### config.mk
export PLATFORM = asap7
export DESIGN_NAME = mips_mc_controller
export DESIGN_NICKNAME = d
export VERILOG_FILES = /design/src/rtl/mips_mc_controller.sv
export SDC_FILE = /design/constraint.sdc
export NUM_CORES = 1
export LEC_CHECK = 0
export BUFFER_PORTS_ARGS = -buffer_cell BUFx3_ASAP7_75t_R
export CORE_ASPECT_RATIO = 1.4
export CORE_MARGIN = 1
export CORE_UTILIZATION = 45
export CORNER = BC
export CTS_BUF_LIST = BUFx4_ASAP7_75t_R BUFx8_ASAP7_75t_R
export DETAILED_ROUTE_END_ITERATION = 12
export PLACE_DENSITY_LB_ADDON = 0.3
export SKIP_LAST_GASP = 1
export SLEW_MARGIN = 20
export SYNTH_ARGS = -nofsm -noshare
export SYNTH_HDL_FRONTEND = slang
export SYNTH_SLANG_ARGS = --single-unit
export TNS_END_PERCENT = 5
### constraint.sdc
# times in ps, capacitances in fF
create_clock -name clk -period 270 [get_ports clk]
set_clock_uncertainty 15 [all_clocks]
set_input_delay 40.5 -clock clk [delete_from_list [all_inputs] [get_ports clk]]
set_output_delay 40.5 -clock clk [all_outputs]
set_load 1 [all_outputs]
### src/rtl/mips_mc_controller.sv
// Multicycle MIPS control unit with memory wait-state handshake, stall
// timeout, illegal-instruction trap and retired-instruction counter.
module mips_mc_controller #(
  parameter int ALUCTRL_WIDTH = 3,
  parameter int MAX_WAIT      = 15,
  parameter int CNT_WIDTH     = 32
) (
  input  logic                     clk,
  input  logic                     rst,
  input  logic [5:0]               Opcode,
  input  logic [5:0]               Funct,
  input  logic                     zero,
  input  logic                     mem_ready,
  output logic                     mem_req,
  output logic                     MemWrite,
  output logic                     lord,
  output logic                     IRWrite,
  output logic                     PCEn,
  output logic [1:0]               PCSrc,
  output logic                     ALUSrcA,
  output logic [1:0]               ALUSrcB,
  output logic [ALUCTRL_WIDTH-1:0] ALUControl,
  output logic                     RegDst,
  output logic                     MemtoReg,
  output logic                     RegWrite,
  output logic                     ExtZero,
  output logic                     err,
  output logic [1:0]               err_cause,
  output logic [CNT_WIDTH-1:0]     instr_count
);

  typedef enum logic [3:0] {
    S_FETCH   = 4'd0,  S_DECODE = 4'd1,  S_MEMADR = 4'd2,  S_MEMRD  = 4'd3,
    S_MEMWB   = 4'd4,  S_MEMWR  = 4'd5,  S_EXECUTE = 4'd6, S_ALUWB  = 4'd7,
    S_BRANCH  = 4'd8,  S_IMMEX  = 4'd9,  S_IMMWB  = 4'd10, S_JUMP   = 4'd11,
    S_ERROR   = 4'd12
  } state_t;

  localparam logic [5:0] OP_RTYPE = 6'b000000;
  localparam logic [5:0] OP_LW    = 6'b100011;
  localparam logic [5:0] OP_SW    = 6'b101011;
  localparam logic [5:0] OP_BEQ   = 6'b000100;
  localparam logic [5:0] OP_BNE   = 6'b000101;
  localparam logic [5:0] OP_ADDI  = 6'b001000;
  localparam logic [5:0] OP_ANDI  = 6'b001100;
  localparam logic [5:0] OP_ORI   = 6'b001101;
  localparam logic [5:0] OP_J     = 6'b000010;

  localparam logic [ALUCTRL_WIDTH-1:0] ALU_ADD = ALUCTRL_WIDTH'(3'b010);
  localparam logic [ALUCTRL_WIDTH-1:0] ALU_SUB = ALUCTRL_WIDTH'(3'b110);
  localparam logic [ALUCTRL_WIDTH-1:0] ALU_AND = ALUCTRL_WIDTH'(3'b000);
  localparam logic [ALUCTRL_WIDTH-1:0] ALU_OR  = ALUCTRL_WIDTH'(3'b001);
  localparam logic [ALUCTRL_WIDTH-1:0] ALU_SLT = ALUCTRL_WIDTH'(3'b111);

  localparam logic [1:0] CAUSE_ILLEGAL = 2'b01;
  localparam logic [1:0] CAUSE_TIMEOUT = 2'b10;

  // Last tolerated stall count before a memory access traps.
  localparam logic [7:0] WAIT_LAST = 8'(MAX_WAIT - 1);

  state_t     state;
  state_t     next_state;
  logic [7:0] wait_cnt;
  logic       wait_inc;
  logic       retire;
  logic [1:0] trap_cause;

  // State, stall counter, trap record and retired-instruction counter.
  always_ff @(posedge clk or negedge rst) begin
    if (!rst) begin
      state       <= S_FETCH;
      wait_cnt    <= 8'd0;
      instr_count <= '0;
      err         <= 1'b0;
      err_cause   <= 2'b00;
    end else begin
      state    <= next_state;
      wait_cnt <= wait_inc ? (wait_cnt + 8'd1) : 8'd0;
      if (retire) begin
        instr_count <= instr_count + CNT_WIDTH'(1);
      end
      if ((next_state == S_ERROR) && (state != S_ERROR)) begin
        err       <= 1'b1;
        err_cause <= trap_cause;
      end
    end
  end

  // Next-state and control decode; every output is held at 0 while rst is low.
  always_comb begin
    next_state = state;
    trap_cause = 2'b00;
    wait_inc   = 1'b0;
    retire     = 1'b0;
    mem_req    = 1'b0;
    MemWrite   = 1'b0;
    lord       = 1'b0;
    IRWrite    = 1'b0;
    PCEn       = 1'b0;
    PCSrc      = 2'b00;
    ALUSrcA    = 1'b0;
    ALUSrcB    = 2'b00;
    ALUControl = '0;
    RegDst     = 1'b0;
    MemtoReg   = 1'b0;
    RegWrite   = 1'b0;
    ExtZero    = 1'b0;
    if (rst) begin
      case (state)
        S_FETCH: begin
          mem_req    = 1'b1;
          ALUSrcB    = 2'b01;
          ALUControl = ALU_ADD;
          if (mem_ready) begin
            IRWrite    = 1'b1;
            PCEn       = 1'b1;
            next_state = S_DECODE;
          end else if (wait_cnt == WAIT_LAST) begin
            next_state = S_ERROR;
            trap_cause = CAUSE_TIMEOUT;
          end else begin
            wait_inc = 1'b1;
          end
        end
        S_DECODE: begin
          ALUSrcB    = 2'b11;
          ALUControl = ALU_ADD;
          case (Opcode)
            OP_LW, OP_SW:             next_state = S_MEMADR;
            OP_RTYPE:                 next_state = S_EXECUTE;
            OP_BEQ, OP_BNE:           next_state = S_BRANCH;
            OP_ADDI, OP_ANDI, OP_ORI: next_state = S_IMMEX;
            OP_J:                     next_state = S_JUMP;
            default: begin
              next_state = S_ERROR;
              trap_cause = CAUSE_ILLEGAL;
            end
          endcase
        end
        S_MEMADR: begin
          ALUSrcA    = 1'b1;
          ALUSrcB    = 2'b10;
          ALUControl = ALU_ADD;
          if (Opcode == OP_SW) begin
            next_state = S_MEMWR;
          end else begin
            next_state = S_MEMRD;
          end
        end
        S_MEMRD, S_MEMWR: begin
          mem_req  = 1'b1;
          lord     = 1'b1;
          MemWrite = (state == S_MEMWR);
          if (mem_ready) begin
            next_state = (state == S_MEMWR) ? S_FETCH : S_MEMWB;
            retire     = (state == S_MEMWR);
          end else if (wait_cnt == WAIT_LAST) begin
            next_state = S_ERROR;
            trap_cause = CAUSE_TIMEOUT;
          end else begin
            wait_inc = 1'b1;
          end
        end
        S_MEMWB: begin
          MemtoReg   = 1'b1;
          RegWrite   = 1'b1;
          retire     = 1'b1;
          next_state = S_FETCH;
        end
        S_EXECUTE: begin
          ALUSrcA    = 1'b1;
          next_state = S_ALUWB;
          case (Funct)
            6'b100000: ALUControl = ALU_ADD;
            6'b100010: ALUControl = ALU_SUB;
            6'b100100: ALUControl = ALU_AND;
            6'b100101: ALUControl = ALU_OR;
            6'b101010: ALUControl = ALU_SLT;
            default: begin
              next_state = S_ERROR;
              trap_cause = CAUSE_ILLEGAL;
            end
          endcase
        end
        S_ALUWB: begin
          RegDst     = 1'b1;
          RegWrite   = 1'b1;
          retire     = 1'b1;
          next_state = S_FETCH;
        end
        S_BRANCH: begin
          ALUSrcA    = 1'b1;
          ALUControl = ALU_SUB;
          PCSrc      = 2'b01;
          PCEn       = (Opcode == OP_BNE) ? ~zero : zero;
          retire     = 1'b1;
          next_state = S_FETCH;
        end
        S_IMMEX: begin
          ALUSrcA    = 1'b1;
          ALUSrcB    = 2'b10;
          next_state = S_IMMWB;
          case (Opcode)
            OP_ANDI: begin
              ALUControl = ALU_AND;
              ExtZero    = 1'b1;
            end
            OP_ORI: begin
              ALUControl = ALU_OR;
              ExtZero    = 1'b1;
            end
            default: ALUControl = ALU_ADD;
          endcase
        end
        S_IMMWB: begin
          RegWrite   = 1'b1;
          retire     = 1'b1;
          next_state = S_FETCH;
        end
        S_JUMP: begin
          PCSrc      = 2'b10;
          PCEn       = 1'b1;
          retire     = 1'b1;
          next_state = S_FETCH;
        end
        S_ERROR: next_state = S_ERROR;
        default: begin
          next_state = S_ERROR;
          trap_cause = CAUSE_ILLEGAL;
        end
      endcase
    end else begin
      next_state = S_FETCH;
    end
  end

endmodule

# --- Word level (Yosys, flattened, before mapping) ---
# Cells that the tools add are included.
classes:
  reduce_logical: 17
  n_addsub: 2
  n_mux: 54
  bitwise_logic: 1
  n_eq_ne: 28
op_table:
  columns: ["cell", "count"]
  rows:
  - ["equality test 6 bit, second input constant", 7]
  - ["adder 32 x 1 -> 32 bit, second input constant", 1]
  - ["2-to-1 mux 1 bit", 30]
  - ["case mux 4 bit (7 select lines)", 1]
  - ["equality test 4 bit, second input constant", 6]
  - ["case mux 3 bit (4 select lines)", 2]
  - ["2-to-1 mux 4 bit", 5]
  - ["case mux 4 bit (5 select lines)", 1]
  - ["equality test 6 x 4 -> 1 bit, second input constant", 3]
  - ["equality test 4 x 3 -> 1 bit, second input constant", 4]
  - ["equality test 6 x 3 -> 1 bit, second input constant", 2]
  - ["OR reduction 3 bit", 4]
  - ["2-to-1 mux 2 bit", 5]
  - ["OR reduction 2 bit", 5]
  - ["OR reduction 5 bit", 2]
  - ["2-to-1 mux 3 bit", 3]
  - ["OR reduction 9 bit", 1]
  - ["adder 8 x 1 -> 8 bit, second input constant", 1]
  - ["equality test 4 x 2 -> 1 bit, second input constant", 2]
  - ["equality test 8 x 4 -> 1 bit, second input constant", 1]
  - ["2-to-1 mux 8 bit", 1]
  - ["case mux 2 bit (2 select lines)", 2]
  - ["case mux 2 bit (4 select lines)", 1]
  - ["OR reduction 8 bit", 1]
  - ["11 further kinds", 11]
totals:
  word_cells: 107
  ff_bits: 47
  inputBits: 16
  out_inout_bits: 52

# --- Longest topological paths before layout ---
# Gate-level depths: netlist of run 1.
logic_depth:
  depth_word: 7
  mapped_depth: 10
  depth_no_buf: 7

# --- Worst setup path before layout of run 1 ---
# No wires, ideal clock.
synth_path:
  path_kind: "reg2reg"
  from: "reg state[1]"
  to: "reg instr_count[30]"
  path_slack_ps: -2.9
  arrival_ps: 243.2
  setup_time_ps: 14.7
  synth_period_minus_slack_ps: 272.9
  t_required_ps: 240.3
  path_buffers: 1
  stages_incl_launch_ff: 9
  path_cell_list: "DFFASRHQNx1 INVx4 AO21x1 AO211x2 OR5x1 BUFx6f OR3x1 OR5x1 XNOR2x2"
synth_via:
  elab_chain_len: 4
  elab_cells_between_ends: 12
  cone_classes: "eq/ne (7); mux (3); reduce/logical (2)"
synth_rtl:
  columns: ["element", "line", "rtl"]
  rows:
  - ["start: declaration", "61", "state_t state;"]
  - ["start signal: assignment", "77", "state <= next_state;"]
  - ["equality test 4 bit (tied with other cells)", "109", "case (state)"]
  - ["OR reduction 5 bit (no source line) (tied with other cells)", null, null]
  - ["case mux 1 bit (2 select lines) *", "109", null]
  - ["2-to-1 mux 1 bit *", "108", "if (rst) begin"]
  - ["end signal: assignment", "80", "instr_count <= instr_count + CNT_WIDTH'(1);"]
  - ["end: declaration", "29", "output logic [CNT_WIDTH-1:0] instr_count"]
# Mark *: on every way between the ends. The rest lies on a longest branch, timed or not.
# A chain may end at the register's enable or synchronous reset.

# --- Worst setup path after layout of run 1 ---
layout_path:
  from: "reg state[1]"
  to: "out mem_req"
layout_via:
  elab_chain_len: 4
  elab_cells_between_ends: 6
  cone_classes: "eq/ne (2); mux (2); reduce/logical (2)"
layout_rtl:
  columns: ["element", "line", "rtl"]
  rows:
  - ["equality test 4 x 3 -> 1 bit (tied with other cells)", "109", null]
  - ["OR reduction 3 bit (no source line) *", null, null]
  - ["2-to-1 mux 1 bit *", "109", null]
  - ["2-to-1 mux 1 bit *", "108", null]
  - ["end: declaration", "14", "output logic mem_req,"]
# Marks and branches as above.

==> summary.md, run 1 <==
| Metric | Value |
|---|---|
| DRC violations left | 0 |
| DR WL/cell | 1.63 um |
| Most numerous cell on the critical path | BUFx3 |
| DIE AREA | 141 um^2 |
| CTS buffer count | 5 |
| Syn Std Cell Area | 43.7 um^2 |
| Core Region | 93.7 um^2 |
| Setup_tns | -26.4 ps |
| Area grow syn2layout | 33.4% |
| Worst-path cell chain | BUFx3 > BUFx6f > XOR2x2 > AO21x1 > AND3x1 > BUFx3 |
| Synth Register Bits | 47 |
| Register area share after synthesis | 40.7% |
| Layout Utilization | 62.3% |
| Violated checks | setup timing |
| H-tree depth | 2 |
| First-pass GRT wire length | 1.49 mm |
| Ys Warns | 1 |
| Wire length on M2 | 313 um |
| Routed length on M3 | 496 um |
| Commonest non-fill, non-tap cell in the layout | BUFx3 |
| CP max FO | 4 |
| R2R setup slack | -1 ps |
| CP arrival | 223 ps |
| GPL Wtd Cong | 0.543 |
| Synth Flop Type | DFFASRHQNx1 |
| Relative max-transition margin | 69.1% |
| CP endpoint | mem_req |
| Final Max Tran Viols | 0 |
| Max VDD drop | 3.21 mV |
| Vias/cell | 6.10 |
| Commonest cells after routing, fill and taps aside | 107 x BUFx3, 49 x INVx1, 47 x DFFASRHQNx1, 47 x TIEHIx1 |
| Gate Count Post-Synth | 315 |
| CP max stage delay | 58 ps |
| Max Root-Sink Buffers | 2 |
| Largest net degree at the start of global routing | 70 |
| Data required time of the critical path | 215 ps |
| FF-to-FF path depth | 9 |
| # fillers | 549 |
| Number of global-route vias before repair | 3292 |
| Startpoint Class | flop |
| Worst setup margin | -8.73 ps |
| Row count | 42 |
| CTS tree | done |
| Unrepaired setup endpoints after global routing | yes |
| Clock sinks | 47 |
| P per Cell Area | 10000 nW/um^2 |
| Synth unique cells | 35 |
| Synth async-reset ratio | 100% |
| Worst r2r dst | err_cause[0] |
| Die height | 13.7 um |
| Antenna Cells | 0 |
| Dpl cells | 532 |
| Die W | 10.3 um |
| M4 wire length | 65 um |
| Power Total | 0.000584 W |
| WL final | 903 um |
| Slowest CP cell | DFFASRHQNx1 |
| Pre-CTS setup slack | 8.16 ps |
| Hold violation total from the final report | 0 |
| Critical path class | reg -> out |
| Iteration-0 DRC Markers | 98 |
| Starting Density | 46.7% |
| Least-Margin Pin Slew | 98.9 ps |
| Reg2reg start | state[1] |
| Setup violators final | 7 |
| Initial DRT Pass Iterations | 2 |
| Root Driver | BUFx4 |
| Nets@finish | 486 |
| Final min period | 279 ps |
| Worst setup EP type | output port |
| Via count | 3388 |
| Final worst-path cycle share | 103% |
| Global Route Usage Sum | 8.04% |
| Max-cap violation count | 0 |
| DRT antenna net count | 0 |
| Grt ovf | 0 |
| Ratio of cells with drive above 1 in the final layout | 43.1% |
| Status | finished, violations left |
| Worst-skew pair later-pin latency | 44 ps |
| Worst-path clk slew | 21 ps |
| Mean Syn Cell Area | 0.139 um^2 |
| Post-DP HPWL | 705 um |
| Register Area | 17.8 um^2 |
| Num ports | 68 |
| Area occupied by multi-input gates | 22.9 um^2 |
| Crit. Startpoint | state[1] |
| I/O Buffers | 67 |
| Pleak | 36.4 nW |
| Fmax | 3590 MHz |
| Hold Crit Class | in -> async |
| Post-route insts no fill | 555 |
worst max-delay path: cells and delay by family, from the launching register on:
kind / cells / cell delay [ps]
flip-flops: 1 / 58
buffers and inverters: 3 / 53
XOR/XNOR: 1 / 25
AO/OA/AOI/OAI: 1 / 16
AND/OR/NAND/NOR: 1 / 26
registers in the layout, indices dropped and copies added, names as in the netlist:
register / count
instr_count: 32
wait_cnt: 8
state: 4
err_cause: 2
err: 1
worst min-delay path by stage:
stage,start,to
global placement,err_cause[1],err_cause[1]
floorplan,rst,err
global route,rst,instr_count[31]
CTS,rst,wait_cnt[3]
detailed placement,err_cause[1],err_cause[1]
finish,rst,wait_cnt[4]
power breakdown:
| group | switching, W | internal (W) | leakage (nW) |
|---|---|---|---|
| Combinational | 0.0000974 | 0.000119 | 30.8 |
| Sequential | 0.0000180 | 0.000210 | 5.03 |
| Clock | 0.0000899 | 0.0000506 | 0.544 |
| Total | 0.000205 | 0.000379 | 36.4 |
cell usage after synthesis, types with 7 or more instances:
cell	n	area, um^2
AND2x2	21	1.84
AND3x1	22	1.92
AO21x1	12	1.05
BUFx2	7	0.510
DFFASRHQNx1	47	17.8
INVx1	51	2.23
NAND2x1	10	0.875
NOR2x1	10	0.875
OAI21x1	9	1.05
OR2x2	10	0.875
OR3x1	19	1.66
OR4x1	11	1.12
XNOR2x2	22	3.53
per-stage QoR:
step,instance area [um^2],hold slack (ps)
final,58.3,8.18
after global routing,58.3,10.0
after CTS,58.1,0.429
after detailed placement,56.0,24.7
after global placement,56.0,24.5
after floorplan,45.8,8.60
routing by layer:
metal	share of wire, %	vias to the layer above	GRT usage (%)
M7	0	-	0
M5	3.0	0	2.47
M1	-	1324	-
M2	35	1865	15.2
M3	55	173	18.7
M6	0	0	0
M4	7.2	26	2.36
timing repair:
item / CTS / global route
pin swaps: 1 / 3
hold buffers: 0 / 1
resized for setup: 3 / 2
setup buffers: 15 / 0
endpoints found under the setup margin: 7 / 14
hold endpoints to repair: 0 / 6
cell type report:
| type | count | area share (%) |
|---|---|---|
| repair buffers | 112 | 17.2 |
| inverters | 52 | 4.02 |
| clock buffers | 5 | 0.875 |
| flip-flops and latches | 47 | 30.5 |
| multi-input cells | 205 | 39.3 |
| tie cells | 47 | 3.52 |
| well taps | 84 | 4.20 |
| clock inverters | 3 | 0.400 |
cell families after synthesis:
group | count (synthesis) | synth area share (%)
buffers and inverters | 62 | 7.47
other | 1 | 0.100
xor gates and xnor gates | 31 | 11.5
AOI/OAI and AO/OA | 44 | 12.2
and+or+nand+nor | 130 | 28.0
DFF | 47 | 40.7
Note: power is estimated with default switching activity, not from simulation.
==> run 2, diff against run 1 <==
PLACE_DENSITY = 0.81   (was default)
PLACE_DENSITY_LB_ADDON = default   (was 0.3)
==> summary.md, run 2 (synthesis gave the netlist of run 1 again) <==
| Metric | Value |
|---|---|
| Num ports | 68 (unchanged) |
| Reg2reg start | state[0] (was state[1]) |
| Antenna Cells | 0 (unchanged) |
| Root Driver | BUFx4 (unchanged) |
| GPL Wtd Cong | 0.550 (was 0.543) |
| Commonest cells after routing, fill and taps aside | 95 x BUFx3, 48 x INVx1, 47 x DFFASRHQNx1, 47 x TIEHIx1, 22 x XNOR2x2 (was 107 x BUFx3, 49 x INVx1, 47 x DFFASRHQNx1, 47 x TIEHIx1) |
| # fillers | 491 (was 549) |
| Starting Density | 46.7% (unchanged) |
| Number of global-route vias before repair | 3225 (was 3292) |
| Hold violation total from the final report | 0 (unchanged) |
| Startpoint Class | flop (unchanged) |
| I/O Buffers | 67 (unchanged) |
| DRT antenna net count | 0 (unchanged) |
| Routed length on M3 | 450 um (was 496 um) |
| Final min period | 281 ps (was 279 ps) |
| Max Root-Sink Buffers | 2 (unchanged) |
| Pre-CTS setup slack | 3.34 ps (was 8.16 ps) |
| H-tree depth | 2 (unchanged) |
| DIE AREA | 141 um^2 (unchanged) |
| Post-DP HPWL | 683 um (was 705 um) |
| Wire length on M2 | 300 um (was 313 um) |
| Nets@finish | 474 (was 486) |
| Hold_ws | 9.49 ps (was 8.18 ps) |
| Status | finished, violations left (unchanged) |
| Max VDD drop | 4.39 mV (was 3.21 mV) |
| Data required time of the critical path | 215 ps (about the same) |
| Pleak | 35.0 nW (was 36.4 nW) |
| Commonest non-fill, non-tap cell in the layout | BUFx3 (unchanged) |
| Crit. Startpoint | state[0] (was state[1]) |
| Hold Crit Class | in -> async (unchanged) |
| DRC violations left | 0 (unchanged) |
| CP arrival | 226 ps (was 223 ps) |
| Relative max-transition margin | 66.0% (was 69.1%) |
| Least-Margin Pin Slew | 109 ps (was 98.9 ps) |
| First-pass GRT wire length | 1.45 mm (was 1.49 mm) |
| Vias/cell | 6.05 (was 6.10) |
| Die height | 13.7 um (unchanged) |
| Initial DRT Pass Iterations | 3 (was 2) |
| CTS tree | done (unchanged) |
| Max FFs per register | 32 (unchanged) |
| CTS buffer count | 5 (unchanged) |
| Worst setup EP type | output port (unchanged) |
| WL final | 859 um (was 903 um) |
| Register Area | 17.8 um^2 (unchanged) |
| CP max FO | 6 (was 4) |
| Area occupied by multi-input gates | 22.7 um^2 (was 22.9 um^2) |
| Worst setup margin | -11.5 ps (was -8.73 ps) |
| Row count | 42 (unchanged) |
| Violated checks | setup timing (unchanged) |
| Biggest registers after layout | instr_count: 32 flops, wait_cnt: 8 flops, state: 4 flops (unchanged) |
| Grt ovf | 0 (unchanged) |
| DR WL/cell | 1.58 um (was 1.63 um) |
| Iteration-0 DRC Markers | 106 (was 98) |
| Ratio of cells with drive above 1 in the final layout | 41.8% (was 43.1%) |
| P per Cell Area | 10200 nW/um^2 (was 10000 nW/um^2) |
| Setup violators final | 7 (unchanged) |
| DR top layer | M5 (unchanged) |
| Via count | 3286 (was 3388) |
| Max-cap violation count | 0 (unchanged) |
| Final Max Tran Viols | 0 (unchanged) |
| Clock sinks | 47 (unchanged) |
| Worst-skew pair later-pin latency | 43 ps (was 44 ps) |
| Global Route Usage Sum | 7.80% (was 8.04%) |
| Largest net degree at the start of global routing | 45 (was 70) |
| Unrepaired setup endpoints after global routing | yes (unchanged) |
| Most flop-heavy register | instr_count (unchanged) |
| Fmax | 3550 MHz (was 3590 MHz) |
| Area grow syn2layout | 30.6% (was 33.4%) |
| Critical path class | reg -> out (unchanged) |
| Die W | 10.3 um (unchanged) |
| Final worst-path cycle share | 104% (was 103%) |
| Worst-path clk slew | 19 ps (was 21 ps) |
| Core Region | 93.7 um^2 (unchanged) |
| M4 wire length | 87 um (was 65 um) |
-- run 2: power breakdown --
part | internal, W | switching (W)
logic | 0.000114 | 0.0000944
registers | 0.000210 | 0.0000189
clock network | 0.0000632 | 0.0000805
-- run 2: what timing repair did --
item                       in CTS  in global routing
setup endpoints to repair       4                 10
gates resized for setup         8                  1
hold buffers                    1                  0
hold endpoints to repair        3                  0
pin swaps                       3                  2
setup buffers                  10                  1
-- run 2: path summary, 6_finish.rpt --
| path | to | slack, ps | cells past startpoint |
|---|---|---|---|
| max | ALUControl[0] | -11 | 8 |
| min | state[0] | 9 | 3 |
| max reg2reg | err_cause[0] | -10 | 10 |
| min reg2reg | err_cause[1] | 24 | 1 |
| max in group asynchronous | instr_count[3] | 153 | 4 |
| min in group clk | wait_cnt[1] | 18 | 4 |
-- run 2: layout make-up --
type	count	share of cell area, %
well taps	84	4.29
repair buffers	100	15.6
tie cells	47	3.60
multi-input cells	205	39.8
inverters	52	4.13
clock inverters	1	0.102
flip-flops and latches	47	31.2
clock buffers	7	1.25
-- run 2: stage by stage --
| step | util, % | instance area, um^2 | total power (W) | instances | TNS, ps |
|---|---|---|---|---|---|
| 3_3_place_gp | 58.9 | 55.2 | 0.000433 | 524 | 0 |
| 3_5_place_dp | 58.9 | 55.2 | 0.000435 | 524 | 0 |
| 5_1_grt | 61.0 | 57.1 | 0.000603 | 543 | -97.0 |
| 6_report | 61.0 | 57.1 | 0.000581 | 543 | -43.9 |
| 2_1_floorplan | - | 45.8 | 0.000353 | 361 | -3.39 |
| 4_1_cts | 60.9 | 57.0 | 0.000585 | 542 | -39.0 |
-- run 2: worst max-delay path, cell delays in order, from the launching register on --
cell and delay [ps]:
DFFASRHQNx1 48, BUFx3 18, BUFx6f 13, AND4x1 25
AND3x1 23, OA21x2 17, AO21x1 11, AND2x2 14
BUFx3 12
-- run 2: layer usage --
layer / vias up / global-route usage, %
M7: - / 0
M6: 0 / 0
M5: 0 / 2.14
M4: 22 / 2.95
M3: 202 / 17.1
M2: 1758 / 15.6
M1: 1304 / -
==> run 3, diff against run 2 <==
CORE_UTILIZATION = 25   (was 45)
CTS_CLUSTER_SIZE = 12   (was default)
PLACE_DENSITY = 0.56   (was 0.81)
SETUP_SLACK_MARGIN = 5.0   (was default)
==> summary.md, run 3 (synthesis gave the netlist of run 1 again) <==
| Metric | Value |
|---|---|
| M2 usage | 11.1% (was 15.6%) |
| Max VDD drop | 3.90 mV (was 4.39 mV) |
| Relative max-transition margin | 66.3% (was 66.0%) |
| Max-cap violation count | 0 (unchanged) |
| Worst-path clk slew | 19 ps (about the same) |
| CTS buffer count | 5 (unchanged) |
| Antenna Cells | 0 (unchanged) |
| CTS tree | done (unchanged) |
| Least-Margin Pin Slew | 108 ps (was 109 ps) |
| DR WL/cell | 1.71 um (was 1.58 um) |
| Commonest non-fill, non-tap cell in the layout | BUFx3 (unchanged) |
| DIE AREA | 233 um^2 (was 141 um^2) |
| Number of global-route vias before repair | 3313 (was 3225) |
| Die height | 17.7 um (was 13.7 um) |
| Final min period | 280 ps (was 281 ps) |
| Worst setup EP type | output port (unchanged) |
| Ratio of cells with drive above 1 in the final layout | 42.4% (was 41.8%) |
| Num ports | 68 (unchanged) |
| Final worst-path cycle share | 104% (about the same) |
| Data required time of the critical path | 215 ps (about the same) |
| Routed length on M3 | 529 um (was 450 um) |
| Critical path class | reg -> out (unchanged) |
| DRT antenna net count | 0 (unchanged) |
| I/O Buffers | 67 (unchanged) |
| Commonest cells after routing, fill and taps aside | 105 x BUFx3, 49 x INVx1, 47 x DFFASRHQNx1, 47 x TIEHIx1 (was 95 x BUFx3, 48 x INVx1, 47 x DFFASRHQNx1, 47 x TIEHIx1, 22 x XNOR2x2) |
| Setup violators final | 6 (was 7) |
| Vias/cell | 5.71 (was 6.05) |
| Busiest layer in global routing | M3 (unchanged) |
| Hold_ws | 11.7 ps (was 9.49 ps) |
| Pre-CTS setup slack | 3.44 ps (was 3.34 ps) |
| Pleak | 35.8 nW (was 35.0 nW) |
| Iteration-0 DRC Markers | 56 (was 106) |
| M4 wire length | 63 um (was 87 um) |
| Root Driver | BUFx4 (unchanged) |
| Global Route Usage Sum | 5.42% (was 7.80%) |
| WL final | 991 um (was 859 um) |
| Global-route M4 utilization | 1.58% (was 2.95%) |
| GRT M3 Usage | 12.0% (was 17.1%) |
| P per Cell Area | 10100 nW/um^2 (was 10200 nW/um^2) |
| # fillers | 844 (was 491) |
| Power Total | 0.000592 W (was 0.000581 W) |
| H-tree depth | 2 (unchanged) |
| Biggest registers after layout | instr_count: 32 flops, wait_cnt: 8 flops, state: 4 flops (unchanged) |
| Max FFs per register | 32 (unchanged) |
| Die W | 13.2 um (was 10.3 um) |
| Nets@finish | 483 (was 474) |
| CP max FO | 4 (was 6) |
| Wire length on M2 | 371 um (was 300 um) |
| Placed Area | 56.6 um^2 (was 55.2 um^2) |
| Most flop-heavy register | instr_count (unchanged) |
| First-pass GRT wire length | 1.63 mm (was 1.45 mm) |
| Post-route insts no fill | 581 (was 543) |
| Via count | 3317 (was 3286) |
| Worst setup margin | -9.87 ps (was -11.5 ps) |
| Violated checks | setup timing (unchanged) |
| CP arrival | 224 ps (was 226 ps) |
| Max Root-Sink Buffers | 2 (unchanged) |
| Grt ovf | 0 (unchanged) |
| Area grow syn2layout | 34.1% (was 30.6%) |
| Hold Crit Class | in -> async (unchanged) |
| DRC violations left | 0 (unchanged) |
| Fmax | 3570 MHz (was 3550 MHz) |
| Core Region | 171 um^2 (was 93.7 um^2) |
| Dpl cells | 560 (was 524) |
| FF-to-FF path depth | 9 (was 10) |
| Hold violation total from the final report | 0 (unchanged) |
| Row count | 57 (was 42) |
| Unrepaired setup endpoints after global routing | yes (unchanged) |
| Clock sinks | 47 (unchanged) |
| Area occupied by multi-input gates | 22.7 um^2 (about the same) |
| Worst-skew pair later-pin latency | 43 ps (about the same) |
| Post-DP HPWL | 793 um (was 683 um) |
| Final Cell Area | 58.7 um^2 (was 57.1 um^2) |
| GPL Wtd Cong | 0.535 (was 0.550) |
| Initial DRT Pass Iterations | 3 (unchanged) |
| Final Max Tran Viols | 0 (unchanged) |
| Largest net degree at the start of global routing | 44 (was 45) |
| Startpoint Class | flop (unchanged) |
| Status | finished, violations left (unchanged) |
| Register Area | 17.8 um^2 (unchanged) |
| Starting Density | 25.5% (was 46.7%) |
[run 3: cell types whose count changed in the layout (fill, tap and decap cells not counted), sizes merged]
| cell | previous run | this run |
|---|---|---|
| BUF | 107 | 115 |
[run 3: what timing repair did]
action                     4_1_cts  5_1_grt
setup buffers                   13        0
hold endpoints to repair         4        0
gates resized for setup          5        0
pin swaps                        3        1
hold buffers                     1        0
setup endpoints to repair       10       19
[run 3: per-layer routing]
metal / vias up / part of all wire (%)
M2: 1828 / 37
M6: 0 / 0
M1: 1319 / -
M3: 146 / 53
M7: - / 0
M5: 0 / 2.7
M4: 24 / 6.4
[run 3: layout make-up]
class | count | share of cell area [%]
timing repair buffer | 109 | 16.5
clock buffer | 6 | 1.17
tap | 114 | 5.67
tie | 47 | 3.50
multi-input combinational | 205 | 38.7
inverter | 52 | 4.00
clock inverter | 1 | 0.0994
sequential | 47 | 30.4
[run 3: worst max-delay path, cell delays in order (launching register included)]
cell and delay (ps):
DFFASRHQNx1 57, BUFx6f 19, AND2x2 17, AND2x4 16, AND5x1 32, AO21x1 14, AND2x2 14, BUFx3 12
[run 3: path summary, 6_finish.rpt]
| check | end | slack [ps] | start |
|---|---|---|---|
| max in group asynchronous | instr_count[10] | 153 | rst |
| min reg2reg | err_cause[1] | 25 | err_cause[1] |
| min in group clk | wait_cnt[1] | 19 | mem_ready |
| max reg2reg | err_cause[0] | -3 | state[1] |
| max | ALUControl[0] | -10 | state[1] |
| min | state[2] | 12 | rst |
[run 3: power by group]
part / switching, W / total (W) / leakage (nW) / internal [W]
clock network: 0.0000809 / 0.000143 / 0.565 / 0.0000625
registers: 0.0000148 / 0.000225 / 5.03 / 0.000210
logic: 0.000103 / 0.000224 / 30.2 / 0.000122
total: 0.000198 / 0.000592 / 35.8 / 0.000394
[run 3: stage by stage]
step	util (%)	TNS (ps)
after CTS	34.3	-43.1
after global placement	33.0	0
after floorplan	-	-3.39
after detailed placement	33.0	0
final	34.3	-31.3
after global routing	34.3	-115
